## src/rtl/serial_pattern_tx_if.sv

```systemverilog
// Request/status bundle for serial_pattern_tx. The bus master posts start/data/reps.
// The transmitter (slave) returns the serial bit w, busy/done status and its FSM state for debug.
interface serial_pattern_tx_if #(
  parameter int WIDTH = 8,
  parameter int REPW  = 4
);
  // Handshake: the master holds start high for one or more cycles. The slave
  // accepts start only in IDLE with reps != 0 (there is no ready signal).
  // busy high, or done high, means a start in that cycle is dropped.
  logic             start;
  logic [WIDTH-1:0] data;
  logic [REPW-1:0]  reps;
  logic             w;
  logic             busy;
  logic             done;
  logic [1:0]       state_dbg;

  modport master (output start, data, reps, input w, busy, done, state_dbg);
  modport slave  (input start, data, reps, output w, busy, done, state_dbg);
endinterface

```

## src/rtl/serial_pattern_tx.sv

```systemverilog
// Serializer that sends a captured pattern MSB first, reps times, with GAP idle-low cycles between frames.
// All outputs are registered and change only with state, never directly with the inputs.
module serial_pattern_tx #(
  parameter int WIDTH = 8,
  parameter int GAP   = 2,
  parameter int REPW  = 4
) (
  input  logic               clk,
  input  logic               rst,
  serial_pattern_tx_if.slave bus
);
  localparam int BW = (WIDTH > 1) ? $clog2(WIDTH) : 1;
  localparam int GW = (GAP > 0) ? $clog2(GAP + 1) : 1;
  localparam logic [BW-1:0] BIT_LAST = BW'(WIDTH - 1);
  localparam logic [GW-1:0] GAP_LAST = GW'((GAP > 0) ? GAP - 1 : 0);

  typedef enum logic [1:0] {
    S_IDLE = 2'd0,
    S_SEND = 2'd1,
    S_GAP  = 2'd2,
    S_DONE = 2'd3
  } state_t;

  state_t            state_q;
  logic [WIDTH-1:0]  shreg_q;
  logic [WIDTH-1:0]  pat_q;
  logic [BW-1:0]     bit_cnt_q;
  logic [REPW-1:0]   rep_cnt_q;
  logic [GW-1:0]     gap_cnt_q;
  logic              w_q;
  logic              busy_q;
  logic              done_q;

  always_ff @(posedge clk or negedge rst) begin
    if (!rst) begin
      state_q   <= S_IDLE;
      shreg_q   <= '0;
      pat_q     <= '0;
      bit_cnt_q <= '0;
      rep_cnt_q <= '0;
      gap_cnt_q <= '0;
      w_q       <= 1'b0;
      busy_q    <= 1'b0;
      done_q    <= 1'b0;
    end else begin
      case (state_q)
        S_IDLE: begin
          if (bus.start && (bus.reps != '0)) begin
            shreg_q   <= bus.data;
            pat_q     <= bus.data;
            rep_cnt_q <= bus.reps;
            bit_cnt_q <= '0;
            w_q       <= bus.data[WIDTH-1];
            busy_q    <= 1'b1;
            state_q   <= S_SEND;
          end
        end
        S_SEND: begin
          if (bit_cnt_q == BIT_LAST) begin
            bit_cnt_q <= '0;
            if (rep_cnt_q > REPW'(1)) begin
              rep_cnt_q <= rep_cnt_q - REPW'(1);
              shreg_q   <= pat_q;
              if (GAP > 0) begin
                gap_cnt_q <= '0;
                w_q       <= 1'b0;
                state_q   <= S_GAP;
              end else begin
                // Zero gap: the next frame's MSB follows the last bit directly.
                w_q     <= pat_q[WIDTH-1];
                state_q <= S_SEND;
              end
            end else begin
              w_q     <= 1'b0;
              busy_q  <= 1'b0;
              done_q  <= 1'b1;
              state_q <= S_DONE;
            end
          end else begin
            shreg_q   <= {shreg_q[WIDTH-2:0], 1'b0};
            bit_cnt_q <= bit_cnt_q + BW'(1);
            w_q       <= shreg_q[WIDTH-2];
          end
        end
        S_GAP: begin
          if (gap_cnt_q == GAP_LAST) begin
            w_q     <= shreg_q[WIDTH-1];
            state_q <= S_SEND;
          end else begin
            gap_cnt_q <= gap_cnt_q + GW'(1);
          end
        end
        S_DONE: begin
          done_q  <= 1'b0;
          state_q <= S_IDLE;
        end
        default: state_q <= S_IDLE;
      endcase
    end
  end

  assign bus.w         = w_q;
  assign bus.busy      = busy_q;
  assign bus.done      = done_q;
  assign bus.state_dbg = state_q;
endmodule

```

## src/flat_wrapper.sv

```systemverilog
// flat-port wrapper written by rule: the top's interface ports become plain ports
module serial_pattern_tx_flat 
#(
  parameter int WIDTH = 8,
  parameter int GAP   = 2,
  parameter int REPW  = 4
)
  (clk, rst, bus_start, bus_data, bus_reps, bus_w, bus_busy, bus_done, bus_state_dbg);
  serial_pattern_tx_if #(.WIDTH(WIDTH), .REPW(REPW)) bus_i ();
  input  logic clk;
  input  logic rst;
  input wire logic [$bits(bus_i.start)-1:0] bus_start;
  input wire logic [$bits(bus_i.data)-1:0] bus_data;
  input wire logic [$bits(bus_i.reps)-1:0] bus_reps;
  output wire logic [$bits(bus_i.w)-1:0] bus_w;
  output wire logic [$bits(bus_i.busy)-1:0] bus_busy;
  output wire logic [$bits(bus_i.done)-1:0] bus_done;
  output wire logic [$bits(bus_i.state_dbg)-1:0] bus_state_dbg;
  assign bus_i.start = bus_start;
  assign bus_i.data = bus_data;
  assign bus_i.reps = bus_reps;
  assign bus_w = bus_i.w;
  assign bus_busy = bus_i.busy;
  assign bus_done = bus_i.done;
  assign bus_state_dbg = bus_i.state_dbg;
  serial_pattern_tx #(.WIDTH(WIDTH), .GAP(GAP), .REPW(REPW)) u_core (.clk(clk), .rst(rst), .bus(bus_i));
endmodule
```

## config.mk

```make
export PLATFORM = ihp-sg13g2
export DESIGN_NAME = serial_pattern_tx_flat
export DESIGN_NICKNAME = d
export VERILOG_FILES = /design/src/rtl/serial_pattern_tx_if.sv /design/src/rtl/serial_pattern_tx.sv /design/src/flat_wrapper.sv
export SDC_FILE = /design/constraint.sdc
export NUM_CORES = 1
export LEC_CHECK = 0
export ABC_CLOCK_PERIOD_IN_PS = 2600
export BUFFER_PORTS_ARGS = -buffer_cell sg13g2_buf_2
export CAP_MARGIN = 30
export CORE_MARGIN = 20
export CORE_UTILIZATION = 60
export DETAILED_ROUTE_END_ITERATION = 7
export GPL_ROUTABILITY_DRIVEN = 0
export GPL_TIMING_DRIVEN = 0
export PLACE_DENSITY = 0.95
export SYNTH_ARGS = -nofsm -noshare
export SYNTH_HDL_FRONTEND = slang
export SYNTH_SLANG_ARGS = --single-unit
```

## constraint.sdc

```tcl
create_clock -name clk -period 2.6 [get_ports clk]
set_input_delay 0.13 -clock clk [delete_from_list [all_inputs] [get_ports clk]]
set_output_delay 0.13 -clock clk [all_outputs]
set_load 0.02 [all_outputs]
```

==> results of run 1 <==
-- layer usage --
metal	track usage (%)	wire, um	up-vias
Metal5	0	0	-
Metal4	0.2383	281	0
Metal3	10.68	2352	64
Metal2	16.20	2739	660
Metal1	-	-	696
-- state kept, by name, indices dropped and copies added (netlist names) --
name,count
u_core.bit_cnt_q,3
u_core.bus.busy,1
u_core.pat_q,8
u_core.gap_cnt_q,2
u_core.bus.done,1
u_core.shreg_q,8
u_core.rep_cnt_q,4
u_core.bus.w,1
u_core.bus.state_dbg,2
-- cell families (layout without fill, tap and decap cells) --
logic type,Yosys count,count (layout),share of synthesized area [%]
flops,30,30,50.73
mux,19,19,11.90
buf+inv,27,70,6.513
simple gates,53,53,17.60
compound gates,39,39,13.26
-- cells in the final DEF, fill, tap and decap left out --
| cell | n |
|---|---|
| or2_1 | 3 |
| a21o_1 | 1 |
| nor3_1 | 5 |
| dfrbpq_1 | 30 |
| buf_4 | 1 |
| nand2_2 | 1 |
| o21ai_1 | 13 |
| a221oi_1 | 1 |
| nor3_2 | 2 |
| nor4_1 | 3 |
| a22oi_1 | 12 |
| mux2_1 | 19 |
| nand3_1 | 7 |
| buf_2 | 30 |
| and2_1 | 2 |
| or3_1 | 1 |
| nor2b_1 | 2 |
| inv_1 | 21 |
| nand2b_2 | 1 |
| nor4_2 | 1 |
| nand2_1 | 12 |
| and3_1 | 2 |
| nand4_1 | 1 |
| a21oi_1 | 12 |
| nand3b_1 | 1 |
| nor2_1 | 3 |
| buf_1 | 17 |
| nand2b_1 | 6 |
| buf_8 | 1 |
-- area by class of cell --
| cell class | instances | share of cell area (%) |
|---|---|---|
| Multi-Input combinational cell | 111 | 38.05 |
| Clock inverter | 2 | 0.3343 |
| Inverter | 19 | 3.175 |
| Buffer | 8 | 2.618 |
| Clock buffer | 9 | 2.507 |
| Timing Repair Buffer | 32 | 8.189 |
| Sequential cell | 30 | 45.13 |
-- stage by stage --
| step | util, % | power [mW] | setup slack, ns | cells | instance area (um2) |
|---|---|---|---|---|---|
| detailed placement | 71.24 | 1.512 | 1.190 | 200 | 3164 |
| finish | 73.33 | 1.688 | 1.141 | 211 | 3257 |
| CTS | 73.33 | 1.686 | 1.172 | 211 | 3257 |
| floorplan | - | 1.349 | 1.601 | 168 | 2898 |
| global placement | 69.12 | 1.446 | 1.537 | 187 | 3070 |
| global route | 73.33 | 1.774 | 1.050 | 211 | 3257 |
-- worst max-delay path by stage --
stage | startpoint | to | slack, ns | depth (start not counted)
after floorplan | u_core.bus.state_dbg[1] | u_core.pat_q[1] | 1.60 | 5
after global placement | u_core.bus.state_dbg[0] | u_core.shreg_q[0] | 1.54 | 4
after detailed placement | u_core.bus.state_dbg[1] | u_core.pat_q[3] | 1.19 | 7
after CTS | u_core.bus.state_dbg[1] | u_core.pat_q[0] | 1.17 | 7
after global routing | u_core.bus.state_dbg[1] | u_core.rep_cnt_q[3] | 1.05 | 8
final | u_core.bus.state_dbg[1] | u_core.pat_q[7] | 1.14 | 7
-- power by group --
| group | internal, mW | switching, mW | total (mW) |
|---|---|---|---|
| registers | 0.904 | 0.0949 | 0.999 |
| clock network | 0.0700 | 0.103 | 0.173 |
| logic | 0.252 | 0.264 | 0.516 |
| total | 1.23 | 0.462 | 1.69 |
==> run_results.csv, run 1 <==
group,metric,value,unit
drt,drtIter0Drc,102,
worst_setup_path,worstReg2RegStart,"u_core.bus.state_dbg[1]",
synth,synthFlopType,"dfrbpq_1",
clock_network,postCtsHoldBufs,0,
cells_and_area,antenna_cells,0,
drt,ant_nets,0,
worst_setup_path,critical_path.most_common_cell,"buf_1",
hold_path,hold_depth,2,
drt,via_count,1420,
synth,yosysWarnings,1,
worst_setup_path,slowest_delay,0.21,ns
worst_setup_path,path_class,"flop to flop",
worst_setup_path,worst-path-buf-inv,4,
global_route,grt_first_pass_wirelength,8776,um
worst_setup_path,worstPathRequired,2.71,ns
synth,syn_nets,183,
cells_and_area,areaGrowthSynthToFinish,12.40,%
cells_and_area,layout-drive-gt1-share,17.54,%
timing,worstMarginPinSlew,0.2594,ns
floorplan,io_pins,20,
cells_and_area,regArea,1470,um2
worst_setup_path,rrSetupSlack,1.14,ns
clock_network,insertion_delay,0.23,ns
cells_and_area,nFillCells,178,
synth,synth_top_cell_area_share,50.73,%
synth,yosysMostFrequentCell,"dfrbpq_1",
floorplan,core,4442,um2
timing,finalSetupViolCount,0,
place,dp_hpwl,4139,um
worst_setup_path,cp.arrival,1.57,ns
floorplan,row_count,17,
synth,ys_seq_elements,30,
global_route,gr-total-overflow,0,
synth,netlist_area,2898,um2
synth,synth_top_cell_by_area,"dfrbpq_1",
worst_setup_path,regToRegEndpoint,"u_core.pat_q[7]",
drt,drc,0,
power_and_ir_drop,power_density,518.4,nW/um2
power_and_ir_drop,p_leak,96.94,nW
drt,firstDrtPassIters,4,
hold_path,hold_class,"primary input to flop",
cells_and_area,final_nets,226,
clock_network,ctsResizeCount,0,
floorplan,die_y,109.5,um
worst_setup_path,reg2reg_depth,7,
drt,wirelength,5372,um
clock_network,cts_buffers,9,
floorplan,die_w,109.5,um
clock_network,cts_max_path_buffers,2,
worst_setup_path,worst_setup_path_start_kind,"flop",
timing,finClkSkew,0.009832,ns
drt,avgViaCountPerCell,6.730,
synth,synth_top_cells_by_area,"dfrbpq_1 (51%), mux2_1 (12%), a22oi_1 (4.5%), o21ai_1 (4.1%), a21oi_1 (3.8%)",
synth,avgSynthCellArea,17.25,um2
timing,hold_violations,0,
global_route,grt_max_degree,9,
place,port_buffers,19,
clock_network,cts_tree,"done",
global_route,grt_antenna_before_repair,0,
worst_setup_path,cp_max_fo,8,
hold_path,hp-start,"bus_data[6]",
timing,post-route-period-util,56.12,%
clock_network,root_buffer,"buf_2",
timing,drv_fanout,0,
synth,ys_seq_area_share,50.73,%
timing,maxSlewViolCount,0,
timing,fmax,685.4,MHz
floorplan,initial_utilization,65.24,%
synth,syn_inst,168,
hold_path,hold_end,"u_core.pat_q[6]",
global_route,grt_pass1_vias,1438,
clock_network,cts_max_level,3,
timing,relSlewSlack,89.66,%
synth,synthTopCellsByCount,"dfrbpq_1 (30), inv_1 (19), mux2_1 (19)",
synth,synth.distinct_cells,29,
floorplan,die_area,11990,um2
worst_setup_path,crit_path_end_kind,"flop",
timing,fin_tns_setup,0,ns
clock_network,numClockSinks,30,
flow_run,maxCapViolations,0,
clock_network,clkTransAtPathRegs,0.05,ns
timing,period_minus_slack,1.459,ns
worst_setup_path,crit_family,"buffers and inverters",
power_and_ir_drop,peakVddDrop,2.590,mV
clock_network,cts_setup_buffers,0,
worst_setup_path,crit_path_top_delay_cell,"buf_1",
global_route,grt_usage,6.598,%
timing,rsz0062_at_grt,"false",
floorplan,taps,0,
drt,wl_per_cell,25.46,um
timing,fin_hold_ws,0.09647,ns
cells_and_area,multi_input_area,1239,um2
worst_setup_path,worstPathCellList,"buf_8, buf_1, nand2b_2, nor3_2, buf_4, buf_1, mux2_1",
outcome,outcome,"completed",
Power figures use the tool's default switching activity.
==> inputs of run 2 (changes only) <==
--- a/config.mk
+++ b/config.mk
@@ -5,15 +5,15 @@
 export SDC_FILE = /design/constraint.sdc
 export NUM_CORES = 1
 export LEC_CHECK = 0
-export ABC_CLOCK_PERIOD_IN_PS = 2600
+export ABC_CLOCK_PERIOD_IN_PS = 1350
 export BUFFER_PORTS_ARGS = -buffer_cell sg13g2_buf_2
 export CAP_MARGIN = 30
 export CORE_MARGIN = 20
-export CORE_UTILIZATION = 60
+export CORE_UTILIZATION = 57
 export DETAILED_ROUTE_END_ITERATION = 7
 export GPL_ROUTABILITY_DRIVEN = 0
 export GPL_TIMING_DRIVEN = 0
-export PLACE_DENSITY = 0.95
+export PLACE_DENSITY = 0.92
 export SYNTH_ARGS = -nofsm -noshare
 export SYNTH_HDL_FRONTEND = slang
 export SYNTH_SLANG_ARGS = --single-unit
==> constraint.sdc (replaced) <==
create_clock -name clk -period 1.35 [get_ports clk]
set_input_delay 0.0675 -clock clk [delete_from_list [all_inputs] [get_ports clk]]
set_output_delay 0.0675 -clock clk [all_outputs]
set_load 0.02 [all_outputs]
==> run_results.csv, run 2 (synthesis results as in run 1) <==
group,metric,value,unit
outcome,outcome,"completed",
drt,via_count,1410,
drt,avgViaCountPerCell,6.620,
worst_setup_path,cp_max_fo,8,
floorplan,die_area,12390,um2
floorplan,initial_utilization,59.95,%
timing,worstMarginPinSlew,0.2836,ns
worst_setup_path,path_class,"flop to flop",
global_route,grt_first_pass_wirelength,8870,um
timing,hold_violations,0,
global_route,grt_antenna_before_repair,0,
power_and_ir_drop,peakVddDrop,5.806,mV
cells_and_area,layout-drive-gt1-share,17.84,%
worst_setup_path,cp.arrival,1.39,ns
cells_and_area,areaGrowthSynthToFinish,14.84,%
clock_network,cts_tree,"done",
clock_network,cts_buffers,9,
global_route,grt_pass1_vias,1405,
floorplan,taps,0,
global_route,gr-total-overflow,0,
timing,finClkSkew,0.003329,ns
timing,drv_fanout,0,
clock_network,insertion_delay,0.22,ns
timing,maxSlewViolCount,0,
cells_and_area,reg_top3,"u_core.pat_q (8), u_core.shreg_q (8), u_core.rep_cnt_q (4)",
timing,fmax,773.0,MHz
drt,wl_per_cell,25.99,um
global_route,grt_max_degree,9,
global_route,grt_usage,6.520,%
cells_and_area,final_common_cell,"dfrbpq_1",
timing,post-route-period-util,95.83,%
drt,firstDrtPassIters,4,
timing,relSlewSlack,88.69,%
flow_run,maxCapViolations,0,
drt,wirelength,5536,um
drt,drc,0,
clock_network,numClockSinks,30,
timing,period_minus_slack,1.294,ns
place,port_buffers,19,
floorplan,row_count,18,
floorplan,io_pins,20,
clock_network,clkTransAtPathRegs,0.04,ns
drt,metal4WireLength,272,um
drt,drtIter0Drc,69,
timing,fin_hold_ws,0.04917,ns
clock_network,cts_max_level,3,
timing,fin_tns_setup,0,ns
cells_and_area,final_cell_mix,"dfrbpq_1 (30), buf_2 (21), inv_1 (21), mux2_1 (19), buf_1 (18)",
floorplan,die_w,111.3,um
clock_network,cts_max_path_buffers,2,
cells_and_area,final_nets,228,
drt,drt-metal2-wl,3090,um
floorplan,die_y,111.3,um
place,dp_hpwl,4082,um
worst_setup_path,worstPathRequired,1.45,ns
drt,maxUsedRoutingLayer,"Metal5",
power_and_ir_drop,p_leak,117.8,nW
drt,route.metal3.wl,2166,um
clock_network,root_buffer,"buf_4",
hold_path,hold_class,"primary input to flop",
worst_setup_path,crit_path_end_kind,"flop",
cells_and_area,antenna_cells,0,
drt,ant_nets,0,
timing,finalSetupViolCount,0,
floorplan,core,4834,um2
power_and_ir_drop,power_density,1014,nW/um2
worst_setup_path,worst_setup_path_start_kind,"flop",
run 2: cell types whose count changed in the layout (fill, tap and decap cells not counted):
cell	change
buf_1	+1
buf_2	-9
buf_4	+10
run 2: area by class of cell:
cell class                      count  area, um2
Inverter                           19      103.4
Buffer                              8      85.28
Timing Repair Buffer               34      288.5
Multi-Input combinational cell    111       1239
Clock inverter                      2      10.89
Fill cell                         214       1506
Sequential cell                    30       1470
Clock buffer                        9      130.6
run 2: per-stage QoR:
stage	power [mW]	area, um2	instances	worst slack, ns	util [%]
3_5_place_dp	2.901	3164	200	-0.06546	65.47
2_1_floorplan	2.597	2898	168	0.3512	-
6_report	3.375	3328	213	0.05634	68.84
5_1_grt	3.531	3328	213	-0.003562	68.84
4_1_cts	3.366	3308	211	0.001518	68.43
3_3_place_gp	2.790	3070	187	0.2841	63.51
run 2: path summary, 6_finish.rpt:
check,slack [ns],end,cells after the start,start
worst max-delay path,0.06,u_core.pat_q[7],7,u_core.bus.state_dbg[1]
worst min-delay path,0.05,u_core.pat_q[6],2,bus_data[6]
worst max register to register,0.06,u_core.pat_q[7],7,u_core.bus.state_dbg[1]
worst min register to register,0.30,u_core.gap_cnt_q[1],1,u_core.gap_cnt_q[1]
max in group asynchronous,0.61,u_core.shreg_q[2],4,rst
min in group asynchronous,0.19,u_core.shreg_q[6],2,rst
run 2: repair_timing:
action	in CTS	in global routing
gates resized for setup	1	1
setup buffers	0	2
hold buffers	0	0
endpoints found under the setup margin	8	7
run 2: worst max-delay path, cell delays in order (launching register included):
cell and delay, ns:
dfrbpq_1 0.19, buf_8 0.08, buf_1 0.14, nand2b_2 0.17, nor3_2 0.14, buf_4 0.15
buf_4 0.13, mux2_1 0.17
run 2: metal layers:
| layer | global-route usage (%) | vias up |
|---|---|---|
| Metal1 | - | 696 |
| Metal2 | 18.55 | 643 |
| Metal3 | 8.849 | 69 |
| Metal4 | 0 | 2 |
| Metal5 | 0 | - |
run 2: power breakdown:
group          switching [mW]  total (mW)  internal [mW]
registers               0.181        1.93           1.75
logic                   0.504       0.995          0.491
clock network           0.205       0.453          0.247
==> inputs of run 3 (changes only) <==
--- a/config.mk
+++ b/config.mk
@@ -13,7 +13,7 @@
 export DETAILED_ROUTE_END_ITERATION = 7
 export GPL_ROUTABILITY_DRIVEN = 0
 export GPL_TIMING_DRIVEN = 0
-export PLACE_DENSITY = 0.92
+export PLACE_DENSITY = 0.8
 export SYNTH_ARGS = -nofsm -noshare
 export SYNTH_HDL_FRONTEND = slang
 export SYNTH_SLANG_ARGS = --single-unit
==> run_results.csv, run 3 (synthesis results as in run 1) <==
group,metric,value,unit
worst_setup_path,cp_max_fo,8,
cells_and_area,antenna_cells,0,
cells_and_area,final_cell_mix,"dfrbpq_1 (30), buf_2 (23), inv_1 (21), mux2_1 (19), buf_1 (17)",
timing,finalSetupViolCount,0,
drt,wirelength,5429,um
global_route,grt_antenna_before_repair,0,
clock_network,clkTransAtPathRegs,0.04,ns
power_and_ir_drop,p_seq_share,57.0,%
timing,layout_setup_ws,0.1129,ns
timing,period_minus_slack,1.237,ns
drt,avgViaCountPerCell,6.453,
global_route,grt_first_pass_wirelength,8820,um
floorplan,initial_utilization,59.95,%
power_and_ir_drop,p_total,3.384,mW
place,pre_cts_ws,-0.05609,ns
worst_setup_path,crit_path_top_delay_cell,"dfrbpq_1",
timing,post-route-period-util,91.64,%
cells_and_area,layout-drive-gt1-share,19.16,%
worst_setup_path,worstPathCellList,"and3_1, buf_2, buf_1, nand2b_1, mux2_1, a221oi_1",
clock_network,postCtsHoldBufs,0,
power_and_ir_drop,power_density,1010,nW/um2
clock_network,cts_max_path_buffers,2,
global_route,gr-total-overflow,0,
clock_network,insertion_delay,0.22,ns
clock_network,cts_buffers,9,
floorplan,io_pins,20,
worst_setup_path,reg2reg_depth,6,
power_and_ir_drop,p_clk_share,13.5,%
worst_setup_path,worst-path-buf-inv,2,
floorplan,die_w,111.3,um
drt,firstDrtPassIters,4,
hold_path,hp-start,"bus_reps[3]",
floorplan,row_count,18,
floorplan,taps,0,
cells_and_area,areaGrowthSynthToFinish,15.59,%
place,dp_hpwl,4129,um
cells_and_area,fin_cells,214,
worst_setup_path,worstPathRequired,1.41,ns
power_and_ir_drop,p_leak,111.9,nW
clock_network,cts_max_level,3,
worst_setup_path,crit_path_end_kind,"flop",
global_route,grt_max_degree,9,
clock_network,root_buffer,"buf_4",
flow_run,maxCapViolations,0,
cells_and_area,regArea,1470,um2
worst_setup_path,crit_family,"simple AND/OR/NAND/NOR gates",
cells_and_area,final_nets,229,
hold_path,hold_depth,3,
worst_setup_path,slowest_delay,0.23,ns
power_and_ir_drop,intPower,2.491,mW
worst_setup_path,regToRegEndpoint,"u_core.rep_cnt_q[0]",
timing,relSlewSlack,88.61,%
drt,drtIter0Drc,73,
power_and_ir_drop,p_comb_share,29.5,%
worst_setup_path,rrSetupSlack,0.11,ns
drt,drc,0,
timing,fmax,808.3,MHz
worst_setup_path,path_class,"flop to flop",
cells_and_area,multi_input_area,1250,um2
power_and_ir_drop,switchingPower,893.3,uW
worst_setup_path,worst_setup_path_start_kind,"flop",
place,port_buffers,19,
outcome,outcome,"completed",
floorplan,die_y,111.3,um
global_route,grt_usage,6.579,%
hold_path,hold_end,"u_core.rep_cnt_q[3]",
drt,ant_nets,0,
clock_network,numClockSinks,30,
floorplan,die_area,12390,um2
timing,hold_violations,0,
worst_setup_path,cp.arrival,1.30,ns
power_and_ir_drop,peakVddDrop,11.14,mV
drt,wl_per_cell,25.37,um
floorplan,core,4834,um2
place,dp_cells,200,
timing,finClkSkew,0.006975,ns
cells_and_area,final_common_cell,"dfrbpq_1",
drt,via_count,1381,
cells_and_area,nFillCells,231,
power_and_ir_drop,switching_share,26.39,%
timing,maxSlewViolCount,0,
cells_and_area,reg_top3,"u_core.pat_q (8), u_core.shreg_q (8), u_core.rep_cnt_q (4)",
clock_network,cts_tree,"done",
hold_path,hold_class,"primary input to flop",
timing,drv_fanout,0,
timing,rsz0062_at_grt,"false",
worst_setup_path,worstReg2RegStart,"u_core.bit_cnt_q[0]",
timing,worstMarginPinSlew,0.2855,ns
global_route,grt_pass1_vias,1436,
[run 3: changes by cell type in the layout (fill, tap and decap cells not counted), sizes merged]
cell / previous run / this run
buf: 51 / 52
[run 3: final cells by class]
| class | instances | area share [%] |
|---|---|---|
| inverter | 19 | 3.088 |
| clock inverter | 2 | 0.3250 |
| buffer | 8 | 2.546 |
| clock buffer | 9 | 3.900 |
| multi-input combinational | 111 | 37.32 |
| timing repair buffer | 35 | 8.938 |
| sequential | 30 | 43.88 |
[run 3: power groups by stage]
stage / logic, mW / registers, mW / clock network, mW
4_1_cts: 0.984 / 1.93 / 0.465
3_5_place_dp: 0.963 / 1.94 / 0
3_3_place_gp: 0.883 / 1.92 / 0
5_1_grt: 1.10 / 1.96 / 0.501
6_report: 0.999 / 1.93 / 0.457
2_1_floorplan: 0.684 / 1.91 / 0
[run 3: what timing repair did]
| item | in CTS | in global routing |
|---|---|---|
| pin swaps | 0 | 1 |
| resized for setup | 2 | 3 |
| gates cloned | 0 | 0 |
| setup endpoints to repair | 8 | 13 |
| setup buffers | 0 | 3 |
[run 3: layer usage]
layer,share of wire (%),GRT usage [%],wire length (um),vias to the layer above
Metal3,46,10.54,2476,49
Metal4,4.8,0,263,2
Metal1,-,-,-,706
Metal5,0.18,0,10,-
Metal2,49,16.55,2679,624
[run 3: stage by stage]
step | instance area (um2) | hold slack [ns] | util (%) | setup TNS [ns]
6_report | 3349 | 0.04866 | 69.29 | 0
2_1_floorplan | 2898 | 0.1645 | - | 0
5_1_grt | 3349 | 0.03108 | 69.29 | 0
4_1_cts | 3319 | 0.04428 | 68.66 | 0
3_3_place_gp | 3070 | 0.2608 | 63.51 | 0
3_5_place_dp | 3164 | 0.2703 | 65.47 | -0.3218
[run 3: tightest hold or removal path, cell delays in order]
cell	delay (ns)
buf_2	0.07
nand2_1	0.04
a22oi_1	0.05
[run 3: worst max-delay path by stage]
stage                                       start             endpoint  slack [ns]  depth (start not counted)
after floorplan           u_core.bus.state_dbg[1]      u_core.pat_q[1]        0.35                          5
after detailed placement  u_core.bus.state_dbg[1]      u_core.pat_q[2]       -0.06                          7
after global placement        u_core.bit_cnt_q[0]  u_core.rep_cnt_q[2]        0.25                          5
final                         u_core.bit_cnt_q[0]  u_core.rep_cnt_q[0]        0.11                          6
after global routing          u_core.bit_cnt_q[0]  u_core.rep_cnt_q[0]        0.03                          6
after CTS                 u_core.bus.state_dbg[1]      u_core.pat_q[2]        0.02                          7
